`config.mk`:
```
export PLATFORM = ihp-sg13g2
export DESIGN_NAME = seg7_scan_driver
export DESIGN_NICKNAME = d
export VERILOG_FILES = /design/src/rtl/seg7_scan_driver_pkg.sv /design/src/rtl/bcd_to_seg7.sv /design/src/rtl/seg7_scan_driver.sv
export SDC_FILE = /design/constraint.sdc
export NUM_CORES = 1
export LEC_CHECK = 0
export BUFFER_PORTS_ARGS = -buffer_cell sg13g2_buf_2
export CORE_ASPECT_RATIO = 0.6
export CORE_MARGIN = 35
export CORE_UTILIZATION = 25
export CTS_CLUSTER_DIAMETER = 80
export DETAILED_ROUTE_END_ITERATION = 10
export GPL_ROUTABILITY_DRIVEN = 0
export HOLD_SLACK_MARGIN = 0.02
export MAX_ROUTING_LAYER = Metal4
export PLACE_DENSITY = 0.44
export SETUP_SLACK_MARGIN = 0.02
export SYNTH_ARGS = -nofsm -noshare
export SYNTH_HDL_FRONTEND = slang
export SYNTH_SLANG_ARGS = --single-unit
export TNS_END_PERCENT = 1
```
`constraint.sdc`:
```
create_clock -name clk -period 1.8 [get_ports clk]
set_input_delay 0.36 -clock clk [delete_from_list [all_inputs] [get_ports clk]]
set_output_delay 0.36 -clock clk [all_outputs]
set_load 0.01 [all_outputs]
```
`src/rtl/seg7_scan_driver_pkg.sv`:
```
// Shared constants for the multiplexed 7-segment display driver.
// Segment vectors are {g,f,e,d,c,b,a}, active low (0 = segment lit).
package seg7_scan_driver_pkg;

  // All segments dark, and the dash shown for non-BCD codes.
  localparam logic [6:0] SEG_OFF  = 7'h7F;
  localparam logic [6:0] SEG_DASH = 7'h3F;

  // Digit glyphs 0..9.
  localparam logic [6:0] SEG_0 = 7'h40;
  localparam logic [6:0] SEG_1 = 7'h79;
  localparam logic [6:0] SEG_2 = 7'h24;
  localparam logic [6:0] SEG_3 = 7'h30;
  localparam logic [6:0] SEG_4 = 7'h19;
  localparam logic [6:0] SEG_5 = 7'h12;
  localparam logic [6:0] SEG_6 = 7'h02;
  localparam logic [6:0] SEG_7 = 7'h78;
  localparam logic [6:0] SEG_8 = 7'h00;
  localparam logic [6:0] SEG_9 = 7'h10;

  // Decimal point levels (active low).
  localparam logic DP_ON  = 1'b0;
  localparam logic DP_OFF = 1'b1;

  // Pin-level drive for the currently scanned digit.
  typedef struct packed {
    logic [6:0] seg;
    logic       dp;
  } seg_drive_t;

  localparam seg_drive_t DRIVE_OFF = '{seg: SEG_OFF, dp: DP_OFF};

endpackage : seg7_scan_driver_pkg

```
`src/rtl/bcd_to_seg7.sv`:
```
// Combinational BCD to active-low 7-segment decoder.
// Codes 10..15 are not BCD and are shown as a dash so bad counter data is visible.
module bcd_to_seg7
  import seg7_scan_driver_pkg::*;
(
  input  logic [3:0] bcd_i,
  output logic [6:0] seg_o
);

  // Glyph lookup; the dash default covers every non-BCD code.
  always_comb begin
    // NOTE: assign a default before the case so no input value can leave seg_o
    // unassigned and infer a latch.
    seg_o = SEG_DASH;
    case (bcd_i)
      4'd0: seg_o = SEG_0;
      4'd1: seg_o = SEG_1;
      4'd2: seg_o = SEG_2;
      4'd3: seg_o = SEG_3;
      4'd4: seg_o = SEG_4;
      4'd5: seg_o = SEG_5;
      4'd6: seg_o = SEG_6;
      4'd7: seg_o = SEG_7;
      4'd8: seg_o = SEG_8;
      4'd9: seg_o = SEG_9;
      default: seg_o = SEG_DASH;
    endcase
  end

endmodule : bcd_to_seg7

```
`src/rtl/seg7_scan_driver.sv`:
```
// Multiplexed common-anode 7-segment driver for NUM_DIGITS BCD digits.
// Digits are captured into a shadow register on `update` and copied to the
// display register only when the scan wraps to digit 0, so a frame never tears.
// Each digit slot lasts DIV clocks and begins with GAP_CYC clocks of all anodes
// off to hide ghosting while the segment lines settle. All pin outputs are
// registered, one clock behind the scan counters.
module seg7_scan_driver
  import seg7_scan_driver_pkg::*;
#(
  parameter int CLK_HZ     = 50_000_000,
  parameter int SCAN_HZ    = 1000,
  parameter int NUM_DIGITS = 4,
  parameter int GAP_CYC    = 2
) (
  input  logic                    clk,
  input  logic                    clr_n,
  input  logic [4*NUM_DIGITS-1:0] digits_in,
  input  logic [NUM_DIGITS-1:0]   dp_in,
  input  logic                    update,
  input  logic                    blank_lead,
  output logic [6:0]              seg,
  output logic                    dp,
  output logic [NUM_DIGITS-1:0]   an,
  output logic                    frame_tick
);

  // Clocks per digit slot and counter widths.
  localparam int DIV   = CLK_HZ / SCAN_HZ;
  localparam int PRE_W = (DIV > 1) ? $clog2(DIV) : 1;
  localparam int IDX_W = (NUM_DIGITS > 1) ? $clog2(NUM_DIGITS) : 1;

  localparam logic [PRE_W-1:0] PRE_LAST = PRE_W'(DIV - 1);
  localparam logic [PRE_W-1:0] GAP_END  = PRE_W'(GAP_CYC);
  localparam logic [IDX_W-1:0] IDX_LAST = IDX_W'(NUM_DIGITS - 1);

  // Scan counters.
  logic [PRE_W-1:0] pre_q, pre_d;
  logic [IDX_W-1:0] idx_q, idx_d;
  logic             slot_tick;
  logic             frame_wrap;

  // Captured and displayed digit data, one nibble per digit.
  logic [NUM_DIGITS-1:0][3:0] shadow_digits_q;
  logic [NUM_DIGITS-1:0]      shadow_dp_q;
  logic [NUM_DIGITS-1:0][3:0] display_digits_q;
  logic [NUM_DIGITS-1:0]      display_dp_q;

  // Leading-zero blanking mask over the displayed digits.
  logic [NUM_DIGITS-1:0] blank_mask;
  logic                  zero_run;

  // Current digit selection and decode.
  logic [3:0] cur_digit;
  logic [6:0] cur_glyph;

  // Registered pin outputs and their next values.
  seg_drive_t            drive_q, drive_d;
  logic [NUM_DIGITS-1:0] an_q, an_d;
  logic                  frame_tick_q;

  // ---------------------------------------------------------------------------
  // Scan timing
  // ---------------------------------------------------------------------------

  assign slot_tick  = (pre_q == PRE_LAST);
  assign frame_wrap = slot_tick && (idx_q == IDX_LAST);

  // Next prescaler and slot index: prescaler wraps every DIV clocks, the slot
  // index advances once per prescaler wrap and wraps after the last digit.
  always_comb begin
    pre_d = pre_q + 1'b1;
    idx_d = idx_q;
    if (slot_tick) begin
      pre_d = '0;
      idx_d = (idx_q == IDX_LAST) ? '0 : idx_q + 1'b1;
    end
  end

  // Scan counter registers and the frame pulse that follows the wrap tick.
  always_ff @(posedge clk or negedge clr_n) begin
    if (!clr_n) begin
      // NOTE: state flops are written with non-blocking assignments so every
      // register samples pre-edge values and the update order does not matter.
      pre_q        <= '0;
      idx_q        <= '0;
      frame_tick_q <= 1'b0;
    end else begin
      pre_q        <= pre_d;
      idx_q        <= idx_d;
      frame_tick_q <= frame_wrap;
    end
  end

  // ---------------------------------------------------------------------------
  // Digit capture
  // ---------------------------------------------------------------------------

  // Shadow captures on the strobe; display copies the shadow only at the frame
  // wrap. An update on the wrap clock itself lands one frame later because the
  // display samples the shadow's value from before that edge.
  always_ff @(posedge clk or negedge clr_n) begin
    if (!clr_n) begin
      // NOTE: these digit registers are reset (unlike a RAM) because the value
      // shown right after reset is visible on the pins and must be a known 0.
      shadow_digits_q  <= '0;
      shadow_dp_q      <= '0;
      display_digits_q <= '0;
      display_dp_q     <= '0;
    end else begin
      if (update) begin
        shadow_digits_q <= digits_in;
        shadow_dp_q     <= dp_in;
      end
      if (frame_wrap) begin
        display_digits_q <= shadow_digits_q;
        display_dp_q     <= shadow_dp_q;
      end
    end
  end

  // ---------------------------------------------------------------------------
  // Leading-zero blanking
  // ---------------------------------------------------------------------------

  // Walk from the most significant digit down; a digit is blanked while every
  // digit from it upward is zero. Digit 0 is never blanked so a zero value
  // still shows a single '0'.
  always_comb begin
    blank_mask = '0;
    zero_run   = 1'b1;
    for (int k = NUM_DIGITS - 1; k >= 1; k--) begin
      zero_run      = zero_run && (display_digits_q[k] == 4'd0);
      blank_mask[k] = blank_lead && zero_run;
    end
  end

  // ---------------------------------------------------------------------------
  // Output stage
  // ---------------------------------------------------------------------------

  assign cur_digit = display_digits_q[idx_q];

  bcd_to_seg7 u_decode (
    .bcd_i (cur_digit),
    .seg_o (cur_glyph)
  );

  // Next pin values: dark during the anti-ghost gap, otherwise enable the
  // scanned anode and drive its glyph (or blank) plus its decimal point.
  always_comb begin
    drive_d = DRIVE_OFF;
    an_d    = '1;
    if (pre_q >= GAP_END) begin
      an_d        = ~(NUM_DIGITS'(1) << idx_q);
      drive_d.seg = blank_mask[idx_q] ? SEG_OFF : cur_glyph;
      drive_d.dp  = display_dp_q[idx_q] ? DP_ON : DP_OFF;
    end
  end

  // Registered pin drivers so segment and anode lines change on the same edge.
  always_ff @(posedge clk or negedge clr_n) begin
    if (!clr_n) begin
      drive_q <= DRIVE_OFF;
      an_q    <= '1;
    end else begin
      drive_q <= drive_d;
      an_q    <= an_d;
    end
  end

  assign seg        = drive_q.seg;
  assign dp         = drive_q.dp;
  assign an         = an_q;
  assign frame_tick = frame_tick_q;

endmodule : seg7_scan_driver

```
==> impl_metrics.ini, run 1 <==
[route]
wl_per_cell_um = 30.35
wl_metal2_um = 4482
drt-initial-drc-count = 33
post-route-drc-count = 0
drt_pre_antenna_iters = 4
wl_um = 10110
via_per_inst = 6.090
drt.antenna.violating_nets = 0
num_vias = 2028
dr_wl_metal3_um = 5610
route.metal4.wl_um = 15

[timing]
drv_fanout = 1
finalWorstSetupSlack_ns = 0.2520
min_period_ns = 1.548
max_freq_ghz = 0.6460
hold_viol_final = 0
final.setup.tns_ns = 0
tightest_slew_ns = 0.3852
finalSetupViolCount = 0
clock_skew_ns = 0.007474
drv_slew = 0
period_share = 0.8600
rsz0062_at_grt = no
slew_headroom = 0.8464

[setup_path]
critical_path_class = reg -> reg
reg2reg_from = pre_q[11]
crit_arrival_ns = 1.72
rr_worst_depth = 5
cp.required_ns = 1.98
worst-path-max-fanout = 6
crit_start = pre_q[11]
r2r_slack_ns = 0.25
worst_setup_path_start_kind = flip-flop
endpoint_kind = flip-flop
critPathCapture = display_dp_q[2]
worstReg2RegEnd = display_dp_q[2]

[place]
dp.cells = 307
dp_slack_ns = 0.2509
place_area_um2 = 6153
dp_hpwl_um = 8067
port_buffers = 36

[logic_synthesis]
yosysMostFrequentCell = dfrbpq_1
yosysTopAreaCell = dfrbpq_1
yosysSeqAreaShare = 0.6076
syn_inst = 253
synth.distinct_cells = 29
synthFlopType = dfrbpq_1
synth_area_per_cell_um2 = 22.63
yosysWarnings = 1
syn_nets = 277
synth-seq-cells = 71
synth_area_leaders = dfrbpq_1, mux2_1, mux4_1
synth.top_cells.by_count = dfrbpq_1, mux2_1, inv_1
yosysTopAreaCellShare = 0.6076
syn_area_um2 = 5724

[floorplanning]
die_width_um = 265.4
nWellTaps = 0
dieArea_um2 = 49680
die_y_um = 187.2
core_um2 = 22100
ioPinCount = 37
start_util = 0.2590
num_rows = 30

[global_routing]
grt_pass1_vias = 2384
grt_max_degree = 17
antenna_found_initial = 0
grt_overflow_total = 0
grt_usage = 0.03939
grt_pass1_wl_um = 15760

[clock_network]
clk_latency_ns = 0.29
ctsHtreeMaxLevel = 4
cts_resized = 0
ctsHoldBuffers = 0
cts_buffers = 17
cts.root.buffer_cell = buf_8
cts_setup_buffers = 0
clockBufferDepth = 2
cts_tree = done
path_clk_slew_ns = 0.03
cts_sinks = 71

[cells_and_area]
layout-drive-gt1-share = 0.1772
num-nets-final = 350
final_area_um2 = 6951
fin_cells = 333
syn2layout_area_growth_pct = 21.43
diodes = 0

[power]
power_density_nw_per_um2 = 593.0
p_total_mw = 4.122
leakage_nw = 995.4
peakVddDrop_mv = 4.488

[flow_run]
cap_violations = 0

[outcome]
outcome = finished, violations left
violations = max-fanout violations

[min_path]
hold_class = in -> reg
==> layout by cell type (no fill, tap or decap), drive strengths merged <==
cell | Yosys | layout
nand2b | 3 | 3
mux4 | 5 | 5
or4 | 1 | 1
and2 | 3 | 3
or3 | 2 | 2
nand3 | 6 | 6
nor3 | 7 | 7
xnor2 | 9 | 9
nor2 | 10 | 10
nand4 | 6 | 6
and4 | 2 | 2
nor4 | 13 | 13
nand3b | 1 | 1
a221oi | 2 | 2
buf | 9 | 80
or2 | 4 | 4
dfrbpq | 71 | 71
a21oi | 9 | 9
inv | 21 | 30
nor2b | 1 | 1
xor2 | 6 | 6
mux2 | 42 | 42
o21ai | 4 | 4
nand2 | 15 | 15
a21o | 1 | 1
==> sequential cells by signal (all words and copies together) (netlist names) <==
register and count:
pre_q 16, display_dp_q 4, shadow_dp_q 4, idx_q 2
display_digits_q 16, frame_tick 1, dp 1, shadow_digits_q 16
seg 7, an 4
==> through the flow <==
| step | utilization | hold slack (ns) |
|---|---|---|
| floorplan | - | 0.2691 |
| global placement | 0.2784 | 0.2863 |
| detailed placement | 0.2784 | 0.2986 |
| CTS | 0.3145 | 0.2288 |
| global route | 0.3145 | 0.2176 |
| finish | 0.3145 | 0.2535 |
==> area by class of cell <==
| class | instances | area (um^2) |
|---|---|---|
| Fill cell | 1411 | 15150 |
| Sequential cell | 71 | 3478 |
| Multi-Input combinational cell | 152 | 2030 |
| Clock buffer | 17 | 749.3 |
| Timing Repair Buffer | 63 | 529.8 |
| Inverter | 21 | 114.3 |
| Clock inverter | 9 | 48.99 |
==> worst min path at each step <==
stage | start | endpoint | slack [ns] | depth (start not counted)
floorplan | pre_q[13] | pre_q[13] | 0.27 | 1
global placement | pre_q[13] | pre_q[13] | 0.29 | 1
detailed placement | pre_q[10] | pre_q[10] | 0.30 | 1
CTS | dp_in[0] | shadow_dp_q[0] | 0.23 | 2
global route | dp_in[3] | shadow_dp_q[3] | 0.22 | 2
finish | dp_in[3] | shadow_dp_q[3] | 0.25 | 2
==> kinds of logic (layout without fill, tap and decap cells) <==
kind of cell	Yosys count	after routing	synth area share
mux	47	47	0.1664
compound gates	16	16	0.02789
buf+inv	30	110	0.03772
xor+xnor	15	15	0.03803
simple gates	74	74	0.1223
flops	71	71	0.6076
==> power breakdown <==
| group | total [mW] | switching (mW) | internal, mW |
|---|---|---|---|
| combinational | 0.0779 | 0.0340 | 0.0439 |
| sequential | 2.16 | 0.0166 | 2.14 |
| clock | 1.88 | 0.542 | 1.34 |
==> routing by layer <==
| layer | track usage | part of all wire |
|---|---|---|
| Metal5 | - | 0 |
| Metal4 | 0 | 0.0015 |
| Metal3 | 0.05902 | 0.56 |
| Metal2 | 0.05479 | 0.44 |
==> worst max-delay path, stage by stage, from the launching register on <==
cell and delay, ns:
dfrbpq_1 0.21, or4_1 0.24, or3_2 0.22, nor4_2 0.34
buf_1 0.24, mux2_1 0.19
Power figures use the tool's default switching activity.
==> run 2: changes to the inputs <==
- GPL_ROUTABILITY_DRIVEN: 0 -> not set
- SYNTH_HIERARCHICAL: not set -> 1
==> run 2 against run 1 <==
Net effect: sequential power about the same; die area down 1.7%; total power down 0.13%; critical path type unchanged; highest routed layer unchanged; utilization up 0.62 points; via count down 5.8%; first-iteration DRC count up 97%; setup slack better by 0.024 ns; the run still ends with max-fanout violations unresolved.
==> impl_metrics.ini, run 2 <==
[power]
power_density_nw_per_um2 = 608.3
p_total_mw = 4.117
peakVddDrop_mv = 4.711
leakage_nw = 940.9

[setup_path]
r2r_slack_ns = 0.28
critPathCapture = display_digits_q[6]
worstReg2RegEnd = display_digits_q[6]
crit_cells = 5
crit_arrival_ns = 1.70
cp.required_ns = 1.97
worst-path-max-fanout = 8
rr_worst_depth = 5
crit_buf_inv = 1
critPathSlowestCell = nor2_2
endpoint_kind = flip-flop
critical_path_class = reg -> reg
worst_setup_path_start_kind = flip-flop
crit_chain = and4_2 -> nand4_1 -> nor2_2 -> buf_4 -> mux2_1
reg2reg_from = pre_q[1]
crit_family = simple AND/OR/NAND/NOR gates
cp_slowest_stage_delay_ns = 0.30
crit_start = pre_q[1]

[logic_synthesis]
synth.top_cells.by_count = dfrbpq_1, mux2_1, inv_1
yosysMostFrequentCell = dfrbpq_1
yosysTopAreaCellShare = 0.6234
yosysTopAreaCell = dfrbpq_1
syn_area_um2 = 5579
synth_area_leaders = dfrbpq_1, mux2_1, mux4_1
yosysSeqAreaShare = 0.6234
synth_area_per_cell_um2 = 23.44
yosysWarnings = 4
syn_inst = 238
syn_nets = 262
synthFlopType = dfrbpq_1
synth.distinct_cells = 28
synth-seq-cells = 71

[route]
num_vias = 1910
wl_per_cell_um = 31.18
via_per_inst = 6.122
wl_um = 9727
drt.antenna.violating_nets = 0
drt_pre_antenna_iters = 4
drt-initial-drc-count = 65
post-route-drc-count = 0

[floorplanning]
dieArea_um2 = 48820
core_um2 = 21100
nWellTaps = 0
start_util = 0.2644
die_width_um = 262.9
ioPinCount = 37
num_rows = 29
die_y_um = 185.7

[global_routing]
grt_pass1_wl_um = 14640
grt_overflow_total = 0
grt_usage = 0.03853
antenna_found_initial = 0
grt_pass1_vias = 2153
grt_max_degree = 17

[cells_and_area]
final_common_cell = dfrbpq_1
syn2layout_area_growth_pct = 21.30
layout_common_cells = dfrbpq_1, mux2_1, buf_2
multi_input_area_um2 = 1912
num-nets-final = 329
fillers = 1350
regArea_um2 = 3478
finish.utilization = 0.3208
layout-drive-gt1-share = 0.1923
diodes = 0
reg.largest.list = display_digits_q (16), pre_q (16), shadow_digits_q (16)

[outcome]
outcome = finished, violations left
violations = max-fanout violations

[timing]
tightest_slew_ns = 0.3169
rsz0062_at_grt = no
slew_headroom = 0.8736
hold_viol_final = 0
period_share = 0.8466
min_period_ns = 1.524
drv_slew = 0
finalSetupViolCount = 0
clock_skew_ns = 0.006141
max_freq_ghz = 0.6562
drv_fanout = 1
final.setup.tns_ns = 0

[place]
dp_hpwl_um = 7663
port_buffers = 36
place_congestion = 0.5990

[clock_network]
ctsHtreeMaxLevel = 4
cts_tree = done
cts.root.buffer_cell = buf_8
ctsHoldBuffers = 0
path_clk_slew_ns = 0.03
cts_buffers = 17
cts_sinks = 71
cts_resized = 0
clk_latency_ns = 0.29
clockBufferDepth = 2
cts_setup_buffers = 0

[min_path]
hold_class = in -> reg

[flow_run]
cap_violations = 0
run 2: worst min path at each step:
stage                        startpoint             endpoint  slack, ns  cells past startpoint
after CTS                 digits_in[12]  shadow_digits_q[12]       0.23                      2
final                     digits_in[14]  shadow_digits_q[14]       0.25                      2
after global routing       digits_in[5]   shadow_digits_q[5]       0.22                      2
after global placement        pre_q[13]            pre_q[13]       0.30                      1
after floorplan                idx_q[0]                an[3]       0.26                      2
after detailed placement      pre_q[13]            pre_q[13]       0.30                      1
run 2: area by class of cell:
class / instances / area share
Sequential cell: 71 / 0.5139
Multi-Input combinational cell: 141 / 0.2826
Clock buffer: 17 / 0.1107
Timing Repair Buffer: 55 / 0.07024
Inverter: 19 / 0.01528
Clock inverter: 9 / 0.007239
run 2: routing by layer:
layer   global-route usage  share of wire  wire (um)
Metal2             0.05429           0.45       4329
Metal3             0.05643           0.55       5367
Metal4                   0         0.0030         29
Metal5                   -              0          0
run 2: worst reg2reg max path: cells and delay by family (launching register included):
| kind | cells | stage delay (ns) |
|---|---|---|
| DFF | 1 | 0.23 |
| and+or+nand+nor | 3 | 0.79 |
| buffers and inverters | 1 | 0.22 |
| muxes | 1 | 0.17 |
run 2: logic make-up after synthesis:
logic type                count (synthesis)  synth area share
AOI/OAI and AO/OA                        11           0.01852
DFF                                      71            0.6234
xor gates and xnor gates                 17           0.04423
muxes                                    45            0.1642
buffers and inverters                    26           0.03382
and+or+nand+nor                          68            0.1158
run 2: through the flow:
stage	setup WS (ns)	cell area (um^2)	hold WS [ns]	cells
4_1_cts	0.2459	6768	0.2326	312
5_1_grt	0.1491	6768	0.2156	312
3_5_place_dp	0.2769	5969	0.2968	286
2_1_floorplan	0.5294	5579	0.2619	238
3_3_place_gp	0.3134	5969	0.2982	286
6_report	0.2761	6768	0.2533	312
run 2: power breakdown:
| group | total (mW) | switching, mW | internal, mW |
|---|---|---|---|
| Clock | 1.88 | 0.538 | 1.34 |
| Sequential | 2.16 | 0.0160 | 2.14 |
| Combinational | 0.0773 | 0.0343 | 0.0430 |
| Total | 4.12 | 0.588 | 3.53 |
==> run 3: changes to the inputs <==
- clock period: 1.8 -> 1.5 ns (I/O delays scaled with it)
==> run 3 against run 2 <==
Net effect: the flow still finishes with violations (max-fanout violations); die area unchanged; register-to-register slack worse by 0.08 ns; fmax up 17%; worst hold slack worse by 0.057 ns; critical path depth up 1; utilization up 0.40 points; clock skew about the same; via count up 0.16%; largest power group unchanged.
==> impl_metrics.ini, run 3 (synthesized netlist as in run 2, its figures left out) <==
[min_path]
hold_depth = 2
hold_class = in -> reg

[place]
dp.cells = 293
dp_hpwl_um = 7642
place_congestion = 0.5993
port_buffers = 36
dp_slack_ns = 0.1029
place_area_um2 = 6022

[global_routing]
antenna_found_initial = 0
grt_overflow_total = 0
grt_usage = 0.03853
grt_pass1_vias = 2166
grt_max_degree = 17
grt_pass1_wl_um = 14740

[outcome]
violations = max-fanout violations
outcome = finished, violations left

[clock_network]
clk_latency_ns = 0.29
cts_sinks = 71
ctsHoldBuffers = 0
cts_setup_buffers = 0
cts.root.buffer_cell = buf_8
cts_buffers = 17
clockBufferDepth = 2
ctsHtreeMaxLevel = 4
path_clk_slew_ns = 0.03
cts_resized = 0
cts_tree = done

[setup_path]
cp.required_ns = 1.67
crit_cells = 6
critical_path_class = reg -> reg
worst_setup_path_start_kind = flip-flop
cp_slowest_stage_delay_ns = 0.25
worst-path-max-fanout = 8
crit_family = simple AND/OR/NAND/NOR gates
rr_worst_depth = 6
crit_chain = and4_2 -> nand4_1 -> nor2_2 -> buf_8 -> buf_2 -> mux2_1
endpoint_kind = flip-flop
crit_buf_inv = 2
critPathSlowestCell = and4_2
crit_arrival_ns = 1.47

[route]
drt-initial-drc-count = 48
wl_um = 9547
num_vias = 1913
via_per_inst = 5.960
drt.antenna.violating_nets = 0
drt_pre_antenna_iters = 4
post-route-drc-count = 0
wl_per_cell_um = 29.74

[cells_and_area]
multi_input_area_um2 = 1912
diodes = 0
finish.utilization = 0.3247
fin_cells = 321
final_common_cell = dfrbpq_1
layout_common_cells = dfrbpq_1, buf_2, mux2_1
final_area_um2 = 6851
layout-drive-gt1-share = 0.2025
reg.largest.list = display_digits_q (16), pre_q (16), shadow_digits_q (16)
regArea_um2 = 3478
syn2layout_area_growth_pct = 22.80
num-nets-final = 338
fillers = 1338

[timing]
clock_skew_ns = 0.006581
finalSetupViolCount = 0
period_share = 0.8681
hold_viol_final = 0
min_period_ns = 1.302
tightest_slew_ns = 0.3704
finalWorstSetupSlack_ns = 0.1979
max_freq_ghz = 0.7680
final.setup.tns_ns = 0
drv_fanout = 1
whs_ns = 0.1958
rsz0062_at_grt = no
slew_headroom = 0.8523
drv_slew = 0

[power]
p_sw_frac = 0.1418
internal-power_mw = 4.235
peakVddDrop_mv = 5.685
p_total_mw = 4.936
power_density_nw_per_um2 = 720.4
leakage_nw = 940.0
clkPwrFrac = 0.456
p_sw_mw = 0.6999
p_seq_frac = 0.525
power_frac_comb = 0.019

[floorplanning]
die_width_um = 262.9
die_y_um = 185.7
nWellTaps = 0
ioPinCount = 37
num_rows = 29
dieArea_um2 = 48820
start_util = 0.2644
core_um2 = 21100

[flow_run]
cap_violations = 0
-- run 3: changes by cell type in the layout (fill, tap and decap cells not counted), sizes merged --
cell	change
buf	+9
-- run 3: path summary, 6_finish.rpt --
check                                    from                    to  slack (ns)
worst min register to register      pre_q[13]             pre_q[13]        0.30
min in group asynchronous               clr_n  display_digits_q[12]        0.27
max in group asynchronous               clr_n    shadow_digits_q[9]        0.78
worst max register to register       pre_q[1]   display_digits_q[9]        0.20
worst min-delay path            digits_in[13]   shadow_digits_q[13]        0.20
worst max-delay path                 pre_q[1]   display_digits_q[9]        0.20
-- run 3: worst register-to-register path: cells and delay by family (launching register included) --
family                 cells  stage delay (ns)
multiplexers               1             0.18
flip-flops                 1             0.23
AND/OR/NAND/NOR            3             0.53
buffers and inverters      2             0.24
-- run 3: power by group through the flow --
stage	Combinational (mW)	Sequential, mW	Clock, mW
after global routing	0.105	2.60	2.38
final	0.0946	2.59	2.25
after global placement	0.0962	2.61	0
after detailed placement	0.0967	2.61	0
after CTS	0.0971	2.59	2.30
after floorplan	0.0400	2.60	0
-- run 3: cell type report --
cell class	instances	area share
inverters	19	0.01510
clock buffers	17	0.1094
flip-flops and latches	71	0.5077
multi-input cells	141	0.2791
repair buffers	64	0.08157
clock inverters	9	0.007150
-- run 3: routing by layer --
| metal | track usage | wire length, um |
|---|---|---|
| Metal2 | 0.05526 | 4291 |
| Metal3 | 0.05566 | 5225 |
| Metal4 | 0 | 30 |
| Metal5 | - | 0 |
